File: src/rtl/eth_pkg.sv
// Shared Ethernet constants and TX MAC state type.
// Used by tx_mac and the crc32 engine shared with the receiver.
package eth_pkg;

    localparam logic [7:0]  ETH_HDR      = 8'h55;
    localparam logic [7:0]  ETH_SFD      = 8'hD5;
    localparam int          PREAMBLE_LEN = 7;
    localparam logic [31:0] CRC_INIT     = 32'hFFFF_FFFF;
    localparam logic [31:0] CRC_POLY     = 32'hEDB8_8320;

    typedef enum logic [2:0] {
        IDLE,
        PREAMBLE,
        PAYLOAD,
        PAD,
        FCS,
        DRAIN,
        IFG
    } tx_state_t;

endpackage

File: src/rtl/tx_mac_if.sv
// AXI-Stream byte channel from the TX FIFO into the MAC.
// master drives frame bytes, slave returns trdy.
interface tx_mac_if #(
    parameter int DATA_WIDTH = 8
) ();

    logic [DATA_WIDTH-1:0] tdata;
    logic                  tvalid;
    logic                  tlast;
    logic                  tuser;
    logic                  trdy;

    modport master (
        output tdata,
        output tvalid,
        output tlast,
        output tuser,
        input  trdy
    );

    modport slave (
        input  tdata,
        input  tvalid,
        input  tlast,
        input  tuser,
        output trdy
    );

endinterface

File: src/rtl/crc32.sv
// Ethernet CRC-32 (reflected 0x04C11DB7), LSB-first per byte.
// crc_out is the inverted register, ready to put on the wire.
module crc32
    import eth_pkg::*;
#(
    parameter int DATA_WIDTH = 8
) (
    input  logic                  clk,
    input  logic                  reset_n,
    input  logic                  clr,
    input  logic                  en,
    input  logic [DATA_WIDTH-1:0] data,
    output logic [31:0]           crc_out
);

    logic [31:0] crc_q;
    logic [31:0] crc_nxt;

    always_comb begin
        crc_nxt = crc_q;
        for (int i = 0; i < DATA_WIDTH; i++) begin
            if (crc_nxt[0] ^ data[i]) begin
                crc_nxt = (crc_nxt >> 1) ^ CRC_POLY;
            end else begin
                crc_nxt = crc_nxt >> 1;
            end
        end
    end

    always_ff @(posedge clk or negedge reset_n) begin
        if (!reset_n) begin
            crc_q <= CRC_INIT;
        end else if (clr) begin
            crc_q <= CRC_INIT;
        end else if (en) begin
            crc_q <= crc_nxt;
        end
    end

    assign crc_out = ~crc_q;

endmodule

File: src/rtl/tx_mac.sv
// Ethernet TX MAC: AXI-Stream bytes -> RGMII preamble/SFD/data/FCS/IFG.
// Build option TX_MAC_PAD_EN: zero-pad short frames up to MIN_FRAME_BYTES.
module tx_mac
    import eth_pkg::*;
#(
    parameter int DATA_WIDTH      = 8,
    parameter int IFG_BYTES       = 12,
    parameter int MIN_FRAME_BYTES = 60
) (
    input  logic                  clk,
    input  logic                  reset_n,
    tx_mac_if.slave               s_tx_axis,
    output logic [DATA_WIDTH-1:0] rgmii_mac_tx_data,
    output logic                  rgmii_mac_tx_dv,
    output logic                  rgmii_mac_tx_er,
    input  logic                  rgmii_mac_tx_rdy
);

    if (DATA_WIDTH != 8 || IFG_BYTES < 2 || IFG_BYTES > 16 ||
        MIN_FRAME_BYTES < 1 || MIN_FRAME_BYTES > 65535) begin : g_bad_cfg
        $error("tx_mac: unsupported parameter set");
    end

    // IDLE spends one enabled cycle deciding, so IFG holds one less.
    localparam logic [3:0] IFG_LAST = 4'(IFG_BYTES - 2);
`ifdef TX_MAC_PAD_EN
    localparam logic [15:0] MIN_CNT = 16'(MIN_FRAME_BYTES);
`endif

    tx_state_t             state_q, state_d;
    logic [2:0]            pre_q, pre_d;
    logic [3:0]            ifg_q, ifg_d;
    logic [1:0]            fcs_q, fcs_d;
    logic [15:0]           cnt_q, cnt_d, cnt_inc;
    logic [DATA_WIDTH-1:0] data_d;
    logic                  dv_d, er_d;
    logic                  crc_en, crc_clr;
    logic [DATA_WIDTH-1:0] crc_din;
    logic [31:0]           crc_out;

    assign s_tx_axis.trdy = rgmii_mac_tx_rdy &&
                            (state_q == PAYLOAD || state_q == DRAIN);

    assign cnt_inc = (cnt_q == 16'hFFFF) ? cnt_q : cnt_q + 16'd1;

    always_comb begin
        state_d = state_q;
        pre_d   = pre_q;
        ifg_d   = '0;
        fcs_d   = '0;
        cnt_d   = cnt_q;
        data_d  = '0;
        dv_d    = 1'b0;
        er_d    = 1'b0;
        crc_en  = 1'b0;
        crc_clr = 1'b0;
        crc_din = s_tx_axis.tdata;
        unique case (state_q)
            IDLE: begin
                if (s_tx_axis.tvalid) begin
                    state_d = PREAMBLE;
                    pre_d   = '0;
                    cnt_d   = '0;
                end
            end
            PREAMBLE: begin
                dv_d  = 1'b1;
                pre_d = pre_q + 3'd1;
                if (pre_q == 3'(PREAMBLE_LEN)) begin
                    data_d  = ETH_SFD;
                    crc_clr = 1'b1;
                    cnt_d   = '0;
                    state_d = PAYLOAD;
                end else begin
                    data_d = ETH_HDR;
                end
            end
            PAYLOAD: begin
                dv_d = 1'b1;
                if (!s_tx_axis.tvalid) begin
                    er_d    = 1'b1;
                    state_d = DRAIN;
                end else begin
                    data_d = s_tx_axis.tdata;
                    er_d   = s_tx_axis.tuser;
                    crc_en = 1'b1;
                    cnt_d  = cnt_inc;
                    if (s_tx_axis.tuser) begin
                        state_d = s_tx_axis.tlast ? IFG : DRAIN;
                    end else if (s_tx_axis.tlast) begin
`ifdef TX_MAC_PAD_EN
                        state_d = (cnt_inc < MIN_CNT) ? PAD : FCS;
`else
                        state_d = FCS;
`endif
                    end
                end
            end
`ifdef TX_MAC_PAD_EN
            PAD: begin
                dv_d    = 1'b1;
                crc_en  = 1'b1;
                crc_din = '0;
                cnt_d   = cnt_inc;
                if (cnt_inc >= MIN_CNT) begin
                    state_d = FCS;
                end
            end
`endif
            FCS: begin
                dv_d   = 1'b1;
                data_d = crc_out[{fcs_q, 3'b000} +: 8];
                fcs_d  = fcs_q + 2'd1;
                if (fcs_q == 2'd3) begin
                    state_d = IFG;
                end
            end
            DRAIN: begin
                if (s_tx_axis.tvalid && s_tx_axis.tlast) begin
                    state_d = IFG;
                end
            end
            IFG: begin
                ifg_d = ifg_q + 4'd1;
                if (ifg_q == IFG_LAST) begin
                    state_d = IDLE;
                end
            end
            default: begin
                state_d = IDLE;
            end
        endcase
    end

    always_ff @(posedge clk or negedge reset_n) begin
        if (!reset_n) begin
            state_q           <= IDLE;
            pre_q             <= '0;
            ifg_q             <= '0;
            fcs_q             <= '0;
            cnt_q             <= '0;
            rgmii_mac_tx_data <= '0;
            rgmii_mac_tx_dv   <= 1'b0;
            rgmii_mac_tx_er   <= 1'b0;
        end else if (rgmii_mac_tx_rdy) begin
            state_q           <= state_d;
            pre_q             <= pre_d;
            ifg_q             <= ifg_d;
            fcs_q             <= fcs_d;
            cnt_q             <= cnt_d;
            rgmii_mac_tx_data <= data_d;
            rgmii_mac_tx_dv   <= dv_d;
            rgmii_mac_tx_er   <= er_d;
        end
    end

    crc32 #(
        .DATA_WIDTH(DATA_WIDTH)
    ) u_crc32 (
        .clk    (clk),
        .reset_n(reset_n),
        .clr    (crc_clr && rgmii_mac_tx_rdy),
        .en     (crc_en && rgmii_mac_tx_rdy),
        .data   (crc_din),
        .crc_out(crc_out)
    );

endmodule

File: src/flat_wrapper.sv
// flat-port wrapper written by rule: the top's interface ports become plain ports
module tx_mac_flat import eth_pkg::*;
#(
    parameter int DATA_WIDTH      = 8,
    parameter int IFG_BYTES       = 12,
    parameter int MIN_FRAME_BYTES = 60
)
  (clk, reset_n, rgmii_mac_tx_data, rgmii_mac_tx_dv, rgmii_mac_tx_er, rgmii_mac_tx_rdy, s_tx_axis_tdata, s_tx_axis_tvalid, s_tx_axis_tlast, s_tx_axis_tuser, s_tx_axis_trdy);
  tx_mac_if #(.DATA_WIDTH(DATA_WIDTH)) s_tx_axis_i ();
  input  logic clk;
  input  logic reset_n;
  output logic [DATA_WIDTH-1:0] rgmii_mac_tx_data;
  output logic rgmii_mac_tx_dv;
  output logic rgmii_mac_tx_er;
  input  logic rgmii_mac_tx_rdy;
  input wire logic [$bits(s_tx_axis_i.tdata)-1:0] s_tx_axis_tdata;
  input wire logic [$bits(s_tx_axis_i.tvalid)-1:0] s_tx_axis_tvalid;
  input wire logic [$bits(s_tx_axis_i.tlast)-1:0] s_tx_axis_tlast;
  input wire logic [$bits(s_tx_axis_i.tuser)-1:0] s_tx_axis_tuser;
  output wire logic [$bits(s_tx_axis_i.trdy)-1:0] s_tx_axis_trdy;
  assign s_tx_axis_i.tdata = s_tx_axis_tdata;
  assign s_tx_axis_i.tvalid = s_tx_axis_tvalid;
  assign s_tx_axis_i.tlast = s_tx_axis_tlast;
  assign s_tx_axis_i.tuser = s_tx_axis_tuser;
  assign s_tx_axis_trdy = s_tx_axis_i.trdy;
  tx_mac #(.DATA_WIDTH(DATA_WIDTH), .IFG_BYTES(IFG_BYTES), .MIN_FRAME_BYTES(MIN_FRAME_BYTES)) u_core (.clk(clk), .reset_n(reset_n), .s_tx_axis(s_tx_axis_i), .rgmii_mac_tx_data(rgmii_mac_tx_data), .rgmii_mac_tx_dv(rgmii_mac_tx_dv), .rgmii_mac_tx_er(rgmii_mac_tx_er), .rgmii_mac_tx_rdy(rgmii_mac_tx_rdy));
endmodule
File: config.mk
export PLATFORM = asap7
export DESIGN_NAME = tx_mac_flat
export DESIGN_NICKNAME = d
export VERILOG_FILES = /design/src/rtl/eth_pkg.sv /design/src/rtl/tx_mac_if.sv /design/src/rtl/crc32.sv /design/src/rtl/tx_mac.sv /design/src/flat_wrapper.sv
export SDC_FILE = /design/constraint.sdc
export NUM_CORES = 1
export LEC_CHECK = 0
export ABC_AREA = 1
export BUFFER_PORTS_ARGS = -buffer_cell BUFx2_ASAP7_75t_R
export CORE_ASPECT_RATIO = 0.8
export CORE_UTILIZATION = 45
export CORNER = TC
export CTS_CLUSTER_SIZE = 24
export DETAILED_ROUTE_END_ITERATION = 8
export HOLD_SLACK_MARGIN = 15.0
export PLACE_DENSITY_LB_ADDON = 0.2
export SLEW_MARGIN = 20
export SYNTH_ARGS = -nofsm -noshare
export SYNTH_HDL_FRONTEND = slang
export SYNTH_SLANG_ARGS = --single-unit
File: constraint.sdc
# times in ps, capacitances in fF
create_clock -name clk -period 635 [get_ports clk]
set_input_delay 127 -clock clk [delete_from_list [all_inputs] [get_ports clk]]
set_output_delay 127 -clock clk [all_outputs]
set_load 1 [all_outputs]
File: asap7_excerpts/config.mk
# From asap7/config.mk (excerpt)
# The design's config.mk overrides what is set with ?=.
export DONT_USE_CELLS          = *x1p*_ASAP7* *xp*_ASAP7*
export DONT_USE_CELLS          += SDF* ICG*
export IO_PLACER_H             ?= M4
export IO_PLACER_V             ?= M5
export PLACE_DENSITY ?= 0.60
export MIN_ROUTING_LAYER       ?= M2
export MIN_CLK_ROUTING_LAYER   ?= M4
export MAX_ROUTING_LAYER       ?= M7
File: asap7_excerpts/tech.lef
# From asap7/lef/asap7_tech_1x_201209.lef (excerpt)
LAYER M1
  TYPE ROUTING ;
  DIRECTION VERTICAL ;
  PITCH 0.036 ;
  WIDTH 0.018 ;
END M1
LAYER M2
  TYPE ROUTING ;
  DIRECTION HORIZONTAL ;
  WIDTH 0.018 ;
  PITCH 0.045 0.036 ;
END M2
LAYER M3
  TYPE ROUTING ;
  DIRECTION VERTICAL ;
  PITCH 0.036 ;
  WIDTH 0.018 ;
END M3
LAYER M4
  TYPE ROUTING ;
  DIRECTION HORIZONTAL ;
  PITCH 0.048 ;
  WIDTH 0.024 ;
END M4
LAYER M5
  TYPE ROUTING ;
  DIRECTION VERTICAL ;
  PITCH 0.048 ;
  WIDTH 0.024 ;
END M5
LAYER M6
  TYPE ROUTING ;
  DIRECTION HORIZONTAL ;
  PITCH 0.064 ;
  WIDTH 0.032 ;
END M6
LAYER M7
  TYPE ROUTING ;
  DIRECTION VERTICAL ;
  PITCH 0.064 ;
  WIDTH 0.032 ;
  TYPE ROUTING ;
  DIRECTION VERTICAL ;
END M7
# From asap7/lef/asap7sc7p5t_28_R_1x_220121a.lef (excerpt)
SITE asap7sc7p5t
  CLASS CORE ;
  SIZE 0.054 BY 0.270 ;
END asap7sc7p5t
File: asap7_excerpts/setRC.tcl
# From asap7/setRC.tcl (excerpt)
# kohm/um and fF/um, for estimates until the routed wires are extracted.
set_layer_rc -layer M2 -resistance 4.62311E-02 -capacitance 1.84542E-01
set_layer_rc -layer M3 -resistance 3.63251E-02 -capacitance 1.53955E-01
set_layer_rc -layer M4 -resistance 2.03083E-02 -capacitance 1.89434E-01
set_layer_rc -layer M5 -resistance 1.93005E-02 -capacitance 1.71593E-01
set_layer_rc -layer M6 -resistance 1.18619E-02 -capacitance 1.76146E-01
set_layer_rc -layer M7 -resistance 1.25311E-02 -capacitance 1.47030E-01
set_wire_rc -signal -resistance 3.23151E-02 -capacitance 1.73323E-01
set_wire_rc -clock -resistance 5.13971E-02 -capacitance 1.44549E-01
File: asap7_excerpts/cells.lib
/* Excerpt of the cell library that the flow read, with its values unchanged. Cells: for some kinds
   of gate, the type with the most total area after synthesis of the first run. It also covers part
   of the worst setup path after synthesis of the first run. Delay tables are given for some arcs of
   that path, cut to the rows and columns near its slews and loads. Of an arc's conditions, only
   those that set its delay on the path are kept. The other tables are samples, cut to their first
   index points. Units and nominal conditions, the same in each file, are given once. Other cells,
   attributes and tables are omitted. */
/* asap7/lib/NLDM/asap7sc7p5t_AO_RVT_TT_nldm_211120.lib.gz */
library (asap7sc7p5t_AO_RVT_TT_nldm_211120) {
  delay_model : table_lookup;
  capacitive_load_unit (1,ff);
  leakage_power_unit : "1pW";
  time_unit : "1ps";
  voltage_unit : "1V";
  nom_temperature : 25;
  nom_voltage : 0.7;
  operating_conditions (PVT_0P7V_25C) {
    process : 1;
    temperature : 25;
    voltage : 0.7;
  }
  cell (AOI22x1_ASAP7_75t_R) {
    area : 0.1458;
    leakage_power () {
      value : 176.342;
    }
    pin (Y) {
      direction : output;
      function : "(!A1 * !B1) + (!A1 * !B2) + (!A2 * !B1) + (!A2 * !B2)";
    }
    pin (A1) {
      direction : input;
      capacitance : 1.07125;
    }
    pin (A2) {
      direction : input;
      capacitance : 1.20547;
    }
    pin (B1) {
      direction : input;
      capacitance : 0.977455;
    }
    pin (B2) {
      direction : input;
      capacitance : 1.12135;
    }
  }
}
/* asap7/lib/NLDM/asap7sc7p5t_INVBUF_RVT_TT_nldm_220122.lib.gz */
library (asap7sc7p5t_INVBUF_RVT_TT_nldm_211120) {
  lu_table_template (delay_template_7x7_x1) {
    variable_1 : input_net_transition;
    variable_2 : total_output_net_capacitance;
  }
  cell (BUFx2_ASAP7_75t_R) {
    area : 0.0729;
    pin (Y) {
      direction : output;
      function : "A";
      timing () {
        related_pin : "A";
        timing_sense : positive_unate;
        timing_type : combinational;
        cell_rise (delay_template_7x7_x1) {
          index_1 ("5, 10, 20, 40");
          index_2 ("5.76, 11.52, 23.04");
          values ( \
            "26.5415, 38.1179, 60.9729", \
            "28.3809, 39.8884, 62.7182", \
            "31.5351, 43.0399, 65.9169", \
            "37.1229, 48.6769, 71.4952" \
          );
        }
      }
    }
    pin (A) {
      direction : input;
      capacitance : 0.534279;
    }
  }
}
/* asap7/lib/NLDM/asap7sc7p5t_OA_RVT_TT_nldm_211120.lib.gz */
library (asap7sc7p5t_OA_RVT_TT_nldm_211120) {
  lu_table_template (delay_template_7x7_x1) {
    variable_1 : input_net_transition;
    variable_2 : total_output_net_capacitance;
  }
  cell (OA21x2_ASAP7_75t_R) {
    area : 0.10206;
    leakage_power () {
      value : 177.822;
    }
    pin (Y) {
      direction : output;
      function : "(A1 * B) + (A2 * B)";
      timing () {
        related_pin : "B";
        timing_sense : positive_unate;
        timing_type : combinational;
        when : "(A1 * !A2)";
        cell_rise (delay_template_7x7_x1) {
          index_1 ("10, 20, 40");
          index_2 ("1.44, 2.88, 5.76");
          values ( \
            "22.9436, 26.6196, 33.0126", \
            "25.2324, 28.9025, 35.2839", \
            "29.2952, 33.0099, 39.4472" \
          );
        }
      }
    }
    pin (A1) {
      direction : input;
      capacitance : 0.554684;
    }
    pin (A2) {
      direction : input;
      capacitance : 0.584891;
    }
    pin (B) {
      direction : input;
      capacitance : 0.572654;
    }
  }
}
/* asap7/lib/NLDM/asap7sc7p5t_SEQ_RVT_TT_nldm_220123.lib */
library (asap7sc7p5t_SEQ_RVT_TT_nldm_220123) {
  power_lut_template (passive_power_template_7x1) {
    variable_1 : input_transition_time;
  }
  cell (DFFASRHQNx1_ASAP7_75t_R) {
    area : 0.37908;
    leakage_power () {
      value : 288.555;
    }
    pin (QN) {
      direction : output;
      function : "IQN";
    }
    pin (CLK) {
      direction : input;
      capacitance : 0.462899;
      internal_power () {
        when : "(!D * !RESETN * !SETN * !QN)";
        rise_power (passive_power_template_7x1) {
          index_1 ("5, 10, 20");
          values ( \
            "0.267014, 0.264108, 0.259228" \
          );
        }
      }
    }
    pin (D) {
      direction : input;
      capacitance : 0.561679;
    }
    pin (RESETN) {
      direction : input;
      capacitance : 0.73979;
    }
    pin (SETN) {
      direction : input;
      capacitance : 1.07945;
    }
    ff (IQN,IQNN) {
      clear : "!SETN";
      clocked_on : "CLK";
      next_state : "!D";
      preset : "!RESETN";
    }
  }
}
/* asap7/lib/NLDM/asap7sc7p5t_SIMPLE_RVT_TT_nldm_211120.lib.gz */
library (asap7sc7p5t_SIMPLE_RVT_TT_nldm_211120) {
  cell (NOR2x1_ASAP7_75t_R) {
    area : 0.08748;
    leakage_power () {
      value : 82.0628;
    }
    pin (Y) {
      direction : output;
      function : "(!A * !B)";
    }
    pin (A) {
      direction : input;
      capacitance : 1.00136;
    }
    pin (B) {
      direction : input;
      capacitance : 1.01718;
    }
  }
  cell (XOR2x2_ASAP7_75t_R) {
    area : 0.16038;
    leakage_power () {
      value : 239.295;
    }
    pin (Y) {
      direction : output;
      function : "(A * !B) + (!A * B)";
    }
    pin (A) {
      direction : input;
      capacitance : 0.920837;
    }
    pin (B) {
      direction : input;
      capacitance : 0.972031;
    }
  }
}
Cells and area after synthesis of the first run, for the excerpt's cell types:

Instances and area
* DFFASRHQNx1: number 54, total area 20.470 µm²
* XOR2x2: number 58, total area 9.302 µm²
* AOI22x1: number 25, total area 3.645 µm²
* NOR2x1: number 24, total area 2.100 µm²
* OA21x2: number 19, total area 1.939 µm²
* BUFx2: number 10, total area 0.729 µm²
* types not in the excerpt (26): number 181, total area 17.059 µm²
* all cells: number 371, total area 55.244 µm²

Cell delays on the worst setup path before layout of the first run:

OpenSTA, ideal clock, no wires.

* path type: input-to-output
* input arrival: 127.0 ps

Arcs
* BUFx2: arc A->Y, edge in and out rise->rise, slew at the input 0.0 ps, fanout 10, output load 6.38 fF, arc delay 26.0 ps, arrival at the output 153.0 ps
* BUFx2: arc A->Y, edge in and out rise->rise, slew at the input 31.6 ps, fanout 10, output load 6.24 fF, arc delay 35.7 ps, arrival at the output 188.7 ps
* OA21x2: arc B->Y, edge in and out rise->rise, slew at the input 31.3 ps, fanout 1, output load 1.00 fF, arc delay 26.4 ps, arrival at the output 215.1 ps

* data arrival time: 215.1 ps
* data required time: 508.0 ps
* setup slack: 292.9 ps

==> key figures, run 1 <==
STA
  • Max Fclk: about 2500 MHz
  • Tcrit/Tclk final: 0.622
  • Setup violators final: 0
  • Setup tns final: 0 ps
  • Clk_skew: 5.44 ps
  • Unrepaired setup endpoints after global routing: no
  • Slew Viols, Final: 0
  • Slew of the pin with the lowest slew margin: roughly 180 ps
  • Relative slew slack: 0.431
  • Final setup margin: 240 ps
  • Final hold violation count: 0
  • Tmin final: 395 ps

Synthesis
  • Adder-cell share of the synthesized area: 0
  • Register bit total from synthesis: between 50 and 60
  • Share of Yosys cell area claimed by the top area cell type: 0.371
  • Dominant cells by area after synthesis: DFFASRHQNx1, XOR2x2, AOI22x1
  • Post-synthesis sequential area ratio: 0.371
  • Yosys Warn Count: 1
  • Most common flop cell mapped by yosys: DFFASRHQNx1
  • Xor and xnor area share after synthesis: 0.209
  • Dominant cell type by area after synthesis: DFFASRHQNx1
  • Syn Inst Count: roughly 370
  • Compound-Gate Fraction of Synth Area: 0.225
  • Post-synth cell types: 32
  • Post-synth ARST share: 1.00
  • Mean Syn Cell Area: 0.149 µm²
  • Post-Syn Area: approximately 55 µm²
  • Combinational family with the most area after synthesis: compound AO/OA/AOI/OAI gates
  • Post-synthesis simple-gate area fraction: 0.137

Placed design
  • Buffers on Ports: 24
  • HPWL Detailed: a little over 800 µm
  • DP Worst Slack: 235 ps
  • Gpl congestion: around 0.56

Die
  • Chip Width: ~14 µm
  • Die H: approximately 12 µm
  • IO Pins: 25
  • Cell Rows: 36
  • Core Box Area: roughly 120 µm²
  • Initial Util: 0.462
  • Die area: ~170 µm²

Min path
  • Cell depth of the worst min-delay path: 1
  • Hold WC Path Type: reg2reg
  • Hold path start: u_core.u_crc32.crc_q[10]

Final layout
  • Final net count: 457
  • Commonest non-fill, non-tap cell in the layout: XOR2x2
  • ANT cells: 0
  • Number of fill cells: roughly 630
  • Register area: around 20 µm²
  • Share of layout cells above drive strength 1: 0.333
  • Area of the multi-input gates: approximately 32 µm²
  • Layout area overhead: 10.6%
  • Most frequent cells in the layout: XOR2x2, DFFASRHQNx1, TIEHIx1

Clocking
  • CTS buffer count: 5
  • Post-CTS Resized: 0
  • Post-CTS Setup Inserts: 0
  • H-tree depth: 2
  • CTS max path bufs: 2
  • Hold-fix buffers, CTS: 0
  • Clock Latency Late Sink: just over 60 ps
  • Clock slew at reported path FFs: 34 ps
  • CTS Sinks: 54
  • TritonCTS clock tree: done
  • Root buffer cell: BUFx4

Setup path
  • CP Launch Type: flop
  • CP max FO: 20
  • WS Path Type: reg2reg
  • FF-to-FF path depth: 6
  • R2R Path Start: u_core.fcs_q[0]
  • Crit path DAT: ~440 ps
  • Worst Setup SP: u_core.fcs_q[0]
  • Critical Path RT: around 680 ps
  • Worst Setup End Kind: flop

Global route
  • Grt total ovfl: 0
  • Largest net degree at the start of global routing: 34
  • Vias in the first global route: roughly 3.2k
  • GRT Overall Usage: 0.0813
  • First-pass GRT wire length: approximately 1.7 mm

Power and ir drop
  • Peak supply drop: around 3500 µV
  • Power Dens Cells: 14,300 nW/µm²
  • Leakage: 40.2 nW

Detailed routing
  • Residual DRC: 0
  • DR WL/cell: 2.15 µm
  • Initial DRC Count: between 80 and 90
  • Vias: between 3k and 4k
  • Drt first pass iters: 3
  • Total Wirelength: 1.11 mm
  • Post-DRT Antenna Nets: 0
  • Vias/cell: around 7.0

Outcome
  • Outcome: complete, no violations

Run
  • Max-Cap Viols: 0
cell usage after synthesis (2+ instances only):
cell,number
XOR2x2,58
OAI21x1,15
NAND3x1,3
OA211x2,3
OA21x2,19
NOR2x1,24
AOI21x1,2
AND2x4,2
AOI22x1,25
NAND2x1,19
DFFASRHQNx1,54
BUFx3,3
OR3x1,3
OA22x2,7
AND3x1,20
OAI22x1,4
INVx1,40
BUFx2,10
AO32x1,2
AND2x2,7
AO21x1,27
XNOR2x2,14
metal layers:
layer  GRT usage  wire length, µm  up-vias
M1             -                -     1327
M2         0.208              470     2088
M3         0.156              524      193
M4        0.0183               92       21
M5        0.0125               19        0
M6             0                0        0
M7             0                0        -
logic make-up after synthesis:
kind of cell | Yosys count
compound gates | 106
simple gates | 82
xor+xnor | 72
other cells | 1
buf+inv | 56
flops | 54
report_power, final:
| part | internal, W | switching, W | leakage (nW) |
|---|---|---|---|
| logic | 0.000342 | 0.000279 | 29.8 |
| registers | 0.000152 | 0.0000493 | 9.55 |
| clock network | 0.0000167 | 0.0000353 | 0.878 |
sequential cells by signal (all words and copies together), names as in the netlist:
name / cells
u_core.rgmii_mac_tx_dv: 1
u_core.fcs_q: 2
u_core.u_crc32.crc_q: 32
u_core.rgmii_mac_tx_data: 8
u_core.state_q: 3
u_core.pre_q: 3
u_core.ifg_q: 4
u_core.rgmii_mac_tx_er: 1
final cells by class:
class	count	share of cell area
clock buffers	5	0.00835
clock inverters	3	0.00406
multi-input cells	260	0.516
flip-flops and latches	54	0.335
inverters	42	0.0320
tie cells	54	0.0387
well taps	72	0.0344
repair buffers	26	0.0315
critical path: stages, from the launching register on:
cell and delay, ps:
DFFASRHQNx1 134, INVx1 122, NOR2x1 28, AO21x1 29
NAND2x1 11, AO32x1 29, AO21x1 19
stage by stage:
step / instance area (µm²) / util / instances / power (W) / hold slack [ps]
4_1_cts: 61.1 / 0.510 / 516 / 0.000873 / 58.0
2_1_floorplan: 57.6 / - / 424 / 0.000758 / 55.4
3_5_place_dp: 60.3 / 0.504 / 508 / 0.000822 / 59.0
5_1_grt: 61.1 / 0.510 / 516 / 0.000905 / 61.5
6_report: 61.1 / 0.510 / 516 / 0.000874 / 57.8
3_3_place_gp: 60.3 / 0.504 / 508 / 0.000817 / 58.3
final timing paths:
check                                                   end  slack [ps]
max in group asynchronous           u_core.u_crc32.crc_q[6]         409
worst max register to register  u_core.rgmii_mac_tx_data[3]         240
min in group asynchronous          u_core.u_crc32.crc_q[23]          98
worst min-delay path               u_core.u_crc32.crc_q[10]          58
worst min register to register     u_core.u_crc32.crc_q[10]          58
worst max-delay path            u_core.rgmii_mac_tx_data[3]         240
(Power assumes the default switching activity.)
==> run 2: changes to the inputs <==
==> constraint.sdc (replaced) <==
# times in ps, capacitances in fF
create_clock -name clk -period 400 [get_ports clk]
set_input_delay 80 -clock clk [delete_from_list [all_inputs] [get_ports clk]]
set_output_delay 80 -clock clk [all_outputs]
set_load 1 [all_outputs]
==> run 2 against run 1 <==
Compared with the run above: maximum frequency rose by 11%; first-iteration DRC count fell by 11%; critical path type unchanged; die area did not move; critical endpoint is now u_core.u_crc32.crc_q[2].
==> key figures, run 2 (same netlist as run 1, synthesis figures left out) <==
Setup path
  • Worst path bufs/invs: 3 (+2)
  • Slowest stage cell on the critical path: DFFASRHQNx1
  • CP max FO: 24 (+20%)
  • CP Launch Type: flop
  • Crit path DAT: 396 ps (-43 ps)
  • Critical Path RT: 441 ps (-238 ps)
  • CP top delay family: simple AND/OR/NAND/NOR gates
  • Worst path cell trace: INVx2, AND3x1, INVx1, NOR2x1, NAND2x1, AND2x4, BUFx3, AOI22x1
  • R2r setup slk: 45 ps (-195 ps)
  • R2r endpoint: u_core.u_crc32.crc_q[2]
  • FF-to-FF path depth: 8 (+2)
  • R2R Path Start: u_core.state_q[0]
  • Worst Setup End Kind: flop
  • CP max stage delay: 88 ps (-46 ps)
  • WS Path Type: reg2reg

Global route
  • Largest net degree at the start of global routing: 30 (-12%)
  • Grt total ovfl: 0 (unchanged)
  • Vias in the first global route: 3,344 (+4.3%)
  • First-pass GRT wire length: 1.73 mm (-0.80%)
  • GR Layer Usage M4: 0.0161 (-0.00229)
  • GRT Overall Usage: 0.0794 (-0.00190)
  • GR peak layer: M2
  • GR Util M3: 0.156 (-0.000184)
  • M2 Track Usage GR: 0.201 (-0.00713)

Placed design
  • Placed Area: 61.1 µm² (+1.2%)
  • Buffers on Ports: 24 (unchanged)
  • Gpl congestion: 0.566 (+1.4%)
  • HPWL Detailed: 815 µm (-0.69%)

Clocking
  • Post-CTS Resized: 0 (unchanged)
  • CTS max path bufs: 2 (unchanged)
  • CTS buffer count: 5 (unchanged)
  • Hold-fix buffers, CTS: 0 (unchanged)
  • H-tree depth: 2 (unchanged)
  • Post-CTS Setup Inserts: 0 (unchanged)
  • Root buffer cell: BUFx4
  • CTS Sinks: 54 (unchanged)
  • Clock Latency Late Sink: 61 ps (about the same)
  • Clock slew at reported path FFs: 33 ps (-2 ps)
  • TritonCTS clock tree: done

Detailed routing
  • Residual DRC: 0 (unchanged)
  • Total Wirelength: 1.10 mm (-0.99%)
  • Vias: 3,632 (+0.083%)
  • Drt first pass iters: 4 (+1)
  • Initial DRC Count: 78 (-11%)
  • Vias/cell: 6.94 (-1.3%)
  • Post-DRT Antenna Nets: 0 (unchanged)
  • DR WL/cell: 2.10 µm (-2.3%)

Final layout
  • Final non-filler cell area: 62.0 µm² (+1.4%)
  • Layout area overhead: 12.2%
  • Share of layout cells above drive strength 1: 0.344 (+0.0103)
  • Most frequent cells in the layout: XOR2x2, DFFASRHQNx1, TIEHIx1
  • Most flops, register: u_core.u_crc32.crc_q
  • Max reg flops: 32 (unchanged)
  • Final net count: 464 (+1.5%)
  • Top Registers: u_core.u_crc32.crc_q (32), u_core.rgmii_mac_tx_data (8), u_core.ifg_q (4)
  • ANT cells: 0 (unchanged)
  • Commonest non-fill, non-tap cell in the layout: XOR2x2

STA
  • Setup violators final: 0 (unchanged)
  • Clk_skew: 5.61 ps (+0.176 ps)
  • Relative slew slack: 0.569 (+0.138)
  • Tcrit/Tclk final: 0.887 (+0.266)
  • Setup tns final: 0 ps (unchanged)
  • Max Fclk: 2820 MHz (+11%)
  • Tmin final: 355 ps (-39.8 ps)
  • Slew of the pin with the lowest slew margin: 138 ps (-44.1 ps)
  • Unrepaired setup endpoints after global routing: no
  • Slew Viols, Final: 0 (unchanged)
  • Final hold violation count: 0 (unchanged)

Die
  • Cell Rows: 36 (unchanged)
  • Die area: 171 µm² (unchanged)
  • Initial Util: 0.462 (unchanged)
  • Chip Width: 14.4 µm (unchanged)
  • Core Box Area: 120 µm² (unchanged)
  • Die H: 11.9 µm (unchanged)
  • IO Pins: 25 (unchanged)

Min path
  • Hold WC Path Type: in2async

Outcome
  • Outcome: complete, no violations

Power and ir drop
  • Peak supply drop: 4660 µV (+34%)
  • Power Dens Cells: 22,400 nW/µm² (+57%)
  • Leakage: 41.8 nW (+4.0%)

Run
  • Max-Cap Viols: 0 (unchanged)
-- run 2: worst max-delay path by stage --
stage	from	end	slack [ps]	cells after the start
floorplan	u_core.state_q[0]	u_core.u_crc32.crc_q[5]	97	9
global placement	u_core.state_q[0]	u_core.u_crc32.crc_q[10]	60	8
detailed placement	u_core.state_q[0]	u_core.u_crc32.crc_q[10]	51	8
CTS	u_core.state_q[0]	u_core.u_crc32.crc_q[10]	49	8
global route	u_core.state_q[0]	u_core.u_crc32.crc_q[10]	28	8
finish	u_core.state_q[0]	u_core.u_crc32.crc_q[2]	45	8
-- run 2: power breakdown --
group	total [W]	internal (W)	switching [W]
combinational	0.000992	0.000548	0.000444
clock	0.0000911	0.0000362	0.0000549
sequential	0.000307	0.000241	0.0000660
-- run 2: layer usage --
layer	wire length (µm)	vias up
M1	-	1341
M2	481	2099
M3	523	173
M4	75	19
M5	16	0
M6	0	0
M7	0	-
-- run 2: per-stage QoR --
step | worst slack [ps] | power, W | util | instances | hold WS (ps)
after floorplan | 97.3 | 0.00120 | - | 424 | 53.3
after global placement | 60.1 | 0.00130 | 0.510 | 515 | 57.9
after detailed placement | 50.9 | 0.00130 | 0.510 | 515 | 58.9
after CTS | 49.1 | 0.00139 | 0.518 | 523 | 37.3
after global routing | 27.8 | 0.00144 | 0.518 | 523 | 35.7
final | 45.1 | 0.00139 | 0.518 | 523 | 35.1
-- run 2: area by class of cell --
type                    count  area, µm²
multi-input cells         260       31.5
clock buffers               6      0.714
well taps                  72       2.10
repair buffers             33       2.65
inverters                  42       1.95
tie cells                  54       2.36
clock inverters             2      0.190
flip-flops and latches     54       20.5
fillers                   636       57.7
==> run 3: changes to the inputs <==
--- a/config.mk
+++ b/config.mk
@@ -14,6 +14,7 @@
 export DETAILED_ROUTE_END_ITERATION = 8
 export HOLD_SLACK_MARGIN = 15.0
 export PLACE_DENSITY_LB_ADDON = 0.2
+export RECOVER_POWER = 25
 export SLEW_MARGIN = 20
 export SYNTH_ARGS = -nofsm -noshare
 export SYNTH_HDL_FRONTEND = slang
==> run 3 against run 2 <==
Compared with the run above: via count is essentially flat; clock power is essentially flat; critical endpoint unchanged; power is essentially flat; global-route usage is the same; largest power group unchanged; hold slack lost 0.97 ps; critical path depth is the same; highest routed layer unchanged; setup slack is essentially flat.
==> key figures, run 3 (same netlist as run 1, synthesis figures left out) <==
Setup path
  • Crit path depth: 8 (unchanged)
  • R2r setup slk: 45 ps (about the same)
  • Worst Setup SP: u_core.state_q[0]
  • R2R Path Start: u_core.state_q[0]
  • R2r endpoint: u_core.u_crc32.crc_q[2]
  • Crit path DAT: 396 ps (about the same)
  • CP max stage delay: 88 ps (about the same)
  • WS Path Type: reg2reg
  • Worst path bufs/invs: 3 (unchanged)
  • CP max FO: 24 (unchanged)
  • Worst path cell trace: INVx2, AND3x1, INVx1, NOR2x1, NAND2x1, AND2x4, BUFx3, AOI22x1
  • FF-to-FF path depth: 8 (unchanged)
  • Worst Setup End Kind: flop
  • Slowest stage cell on the critical path: DFFASRHQNx1
  • End of the critical path: u_core.u_crc32.crc_q[2]
  • CP top delay family: simple AND/OR/NAND/NOR gates
  • Critical Path RT: 441 ps (about the same)
  • CP Launch Type: flop

Run
  • Max-Cap Viols: 0 (unchanged)

Detailed routing
  • Total Wirelength: 1.10 mm (unchanged)
  • Residual DRC: 0 (unchanged)
  • DR WL/cell: 2.10 µm (unchanged)
  • Vias: 3,633 (+0.028%)
  • Initial DRC Count: 78 (unchanged)
  • Post-DRT Antenna Nets: 0 (unchanged)
  • Vias/cell: 6.95 (about the same)
  • Drt first pass iters: 4 (unchanged)

Global route
  • Grt total ovfl: 0 (unchanged)
  • GRT Overall Usage: 0.0794 (unchanged)
  • Largest net degree at the start of global routing: 30 (unchanged)
  • First-pass GRT wire length: 1.73 mm (unchanged)
  • Vias in the first global route: 3,344 (unchanged)

Clocking
  • CTS buffer count: 5 (unchanged)
  • TritonCTS clock tree: done
  • Hold-fix buffers, CTS: 0 (unchanged)
  • Post-CTS Resized: 0 (unchanged)
  • Post-CTS Setup Inserts: 0 (unchanged)
  • Clock slew at reported path FFs: 33 ps (about the same)
  • Root buffer cell: BUFx4
  • CTS Sinks: 54 (unchanged)
  • CTS max path bufs: 2 (unchanged)
  • H-tree depth: 2 (unchanged)
  • Clock Latency Late Sink: 61 ps (about the same)

STA
  • Unrepaired setup endpoints after global routing: no
  • Relative slew slack: 0.445 (-0.124)
  • Tcrit/Tclk final: 0.887 (about the same)
  • Slew Viols, Final: 0 (unchanged)
  • Setup violators final: 0 (unchanged)
  • Setup tns final: 0 ps (unchanged)
  • WHS: 34.2 ps (-0.972 ps)
  • Slew of the pin with the lowest slew margin: 177 ps (+39.7 ps)
  • Final hold violation count: 0 (unchanged)
  • Clk_skew: 5.61 ps (unchanged)
  • Tmin final: 355 ps (-0.00180 ps)
  • Max Fclk: 2820 MHz (about the same)

Final layout
  • Share of layout cells above drive strength 1: 0.344 (unchanged)
  • Final net count: 464 (unchanged)
  • Most flops, register: u_core.u_crc32.crc_q
  • Commonest non-fill, non-tap cell in the layout: XOR2x2
  • Register area: 20.5 µm² (unchanged)
  • Most frequent cells in the layout: XOR2x2, DFFASRHQNx1, TIEHIx1
  • Final core occ: 0.517 (-0.00110)
  • Post-Layout Cell Count: 523 (unchanged)
  • Top Registers: u_core.u_crc32.crc_q (32), u_core.rgmii_mac_tx_data (8), u_core.ifg_q (4)
  • Area of the multi-input gates: 31.5 µm² (unchanged)
  • Max reg flops: 32 (unchanged)
  • Number of fill cells: 637 (+0.16%)
  • ANT cells: 0 (unchanged)
  • Layout area overhead: 11.9%

Placed design
  • Buffers on Ports: 24 (unchanged)
  • HPWL Detailed: 815 µm (unchanged)
  • DP Cell Count: 515 (unchanged)
  • Gpl congestion: 0.566 (unchanged)

Die
  • Cell Rows: 36 (unchanged)
  • Chip Width: 14.4 µm (unchanged)
  • Initial Util: 0.462 (unchanged)
  • IO Pins: 25 (unchanged)
  • Die H: 11.9 µm (unchanged)
  • Die area: 171 µm² (unchanged)
  • Core Box Area: 120 µm² (unchanged)

Power and ir drop
  • Leakage: 41.6 nW (-0.57%)
  • Peak supply drop: 4660 µV (about the same)
  • Power Dens Cells: 22,500 nW/µm² (+0.19%)
  • Pwr Total: 0.00139 W (about the same)

Min path
  • Hold WC Path Type: in2async

Outcome
  • Outcome: complete, no violations
## run 3: changes by cell type in the layout (fill, tap and decap cells not counted)
cell / change
BUFx2: +1
BUFx10: -1
## run 3: layer usage
layer | track usage | vias up | routed length [µm]
M1 | - | 1341 | -
M6 | 0 | 0 | 0
M7 | 0 | - | 0
M3 | 0.156 | 173 | 523
M5 | 0.0122 | 0 | 16
M2 | 0.201 | 2100 | 481
M4 | 0.0161 | 19 | 75
## run 3: cell type report
cell class,count,area share
clock buffer,6,0.0116
clock inverter,2,0.00307
inverter,42,0.0316
multi-input combinational,260,0.510
sequential,54,0.331
tap,72,0.0340
tie,54,0.0382
timing repair buffer,33,0.0408
## run 3: worst min path at each step
stage	endpoint	slack (ps)	depth (start not counted)
after detailed placement	u_core.u_crc32.crc_q[8]	59	1
after CTS	u_core.ifg_q[1]	37	1
after floorplan	u_core.u_crc32.crc_q[0]	53	0
after global placement	u_core.u_crc32.crc_q[10]	58	1
final	u_core.ifg_q[0]	34	1
after global routing	u_core.ifg_q[1]	35	1
## run 3: stage by stage
step	area [µm²]	setup slack [ps]
after floorplan	57.6	97.3
after global placement	61.1	60.1
after detailed placement	61.1	50.9
after CTS	62.0	49.1
after global routing	61.8	27.8
final	61.8	45.1
## run 3: power by group
group | leakage (nW) | total, W | switching (W) | internal [W]
clock network | 1.13 | 0.0000911 | 0.0000549 | 0.0000362
registers | 9.55 | 0.000307 | 0.0000660 | 0.000241
logic | 30.9 | 0.000992 | 0.000445 | 0.000548
total | 41.6 | 0.00139 | 0.000565 | 0.000824
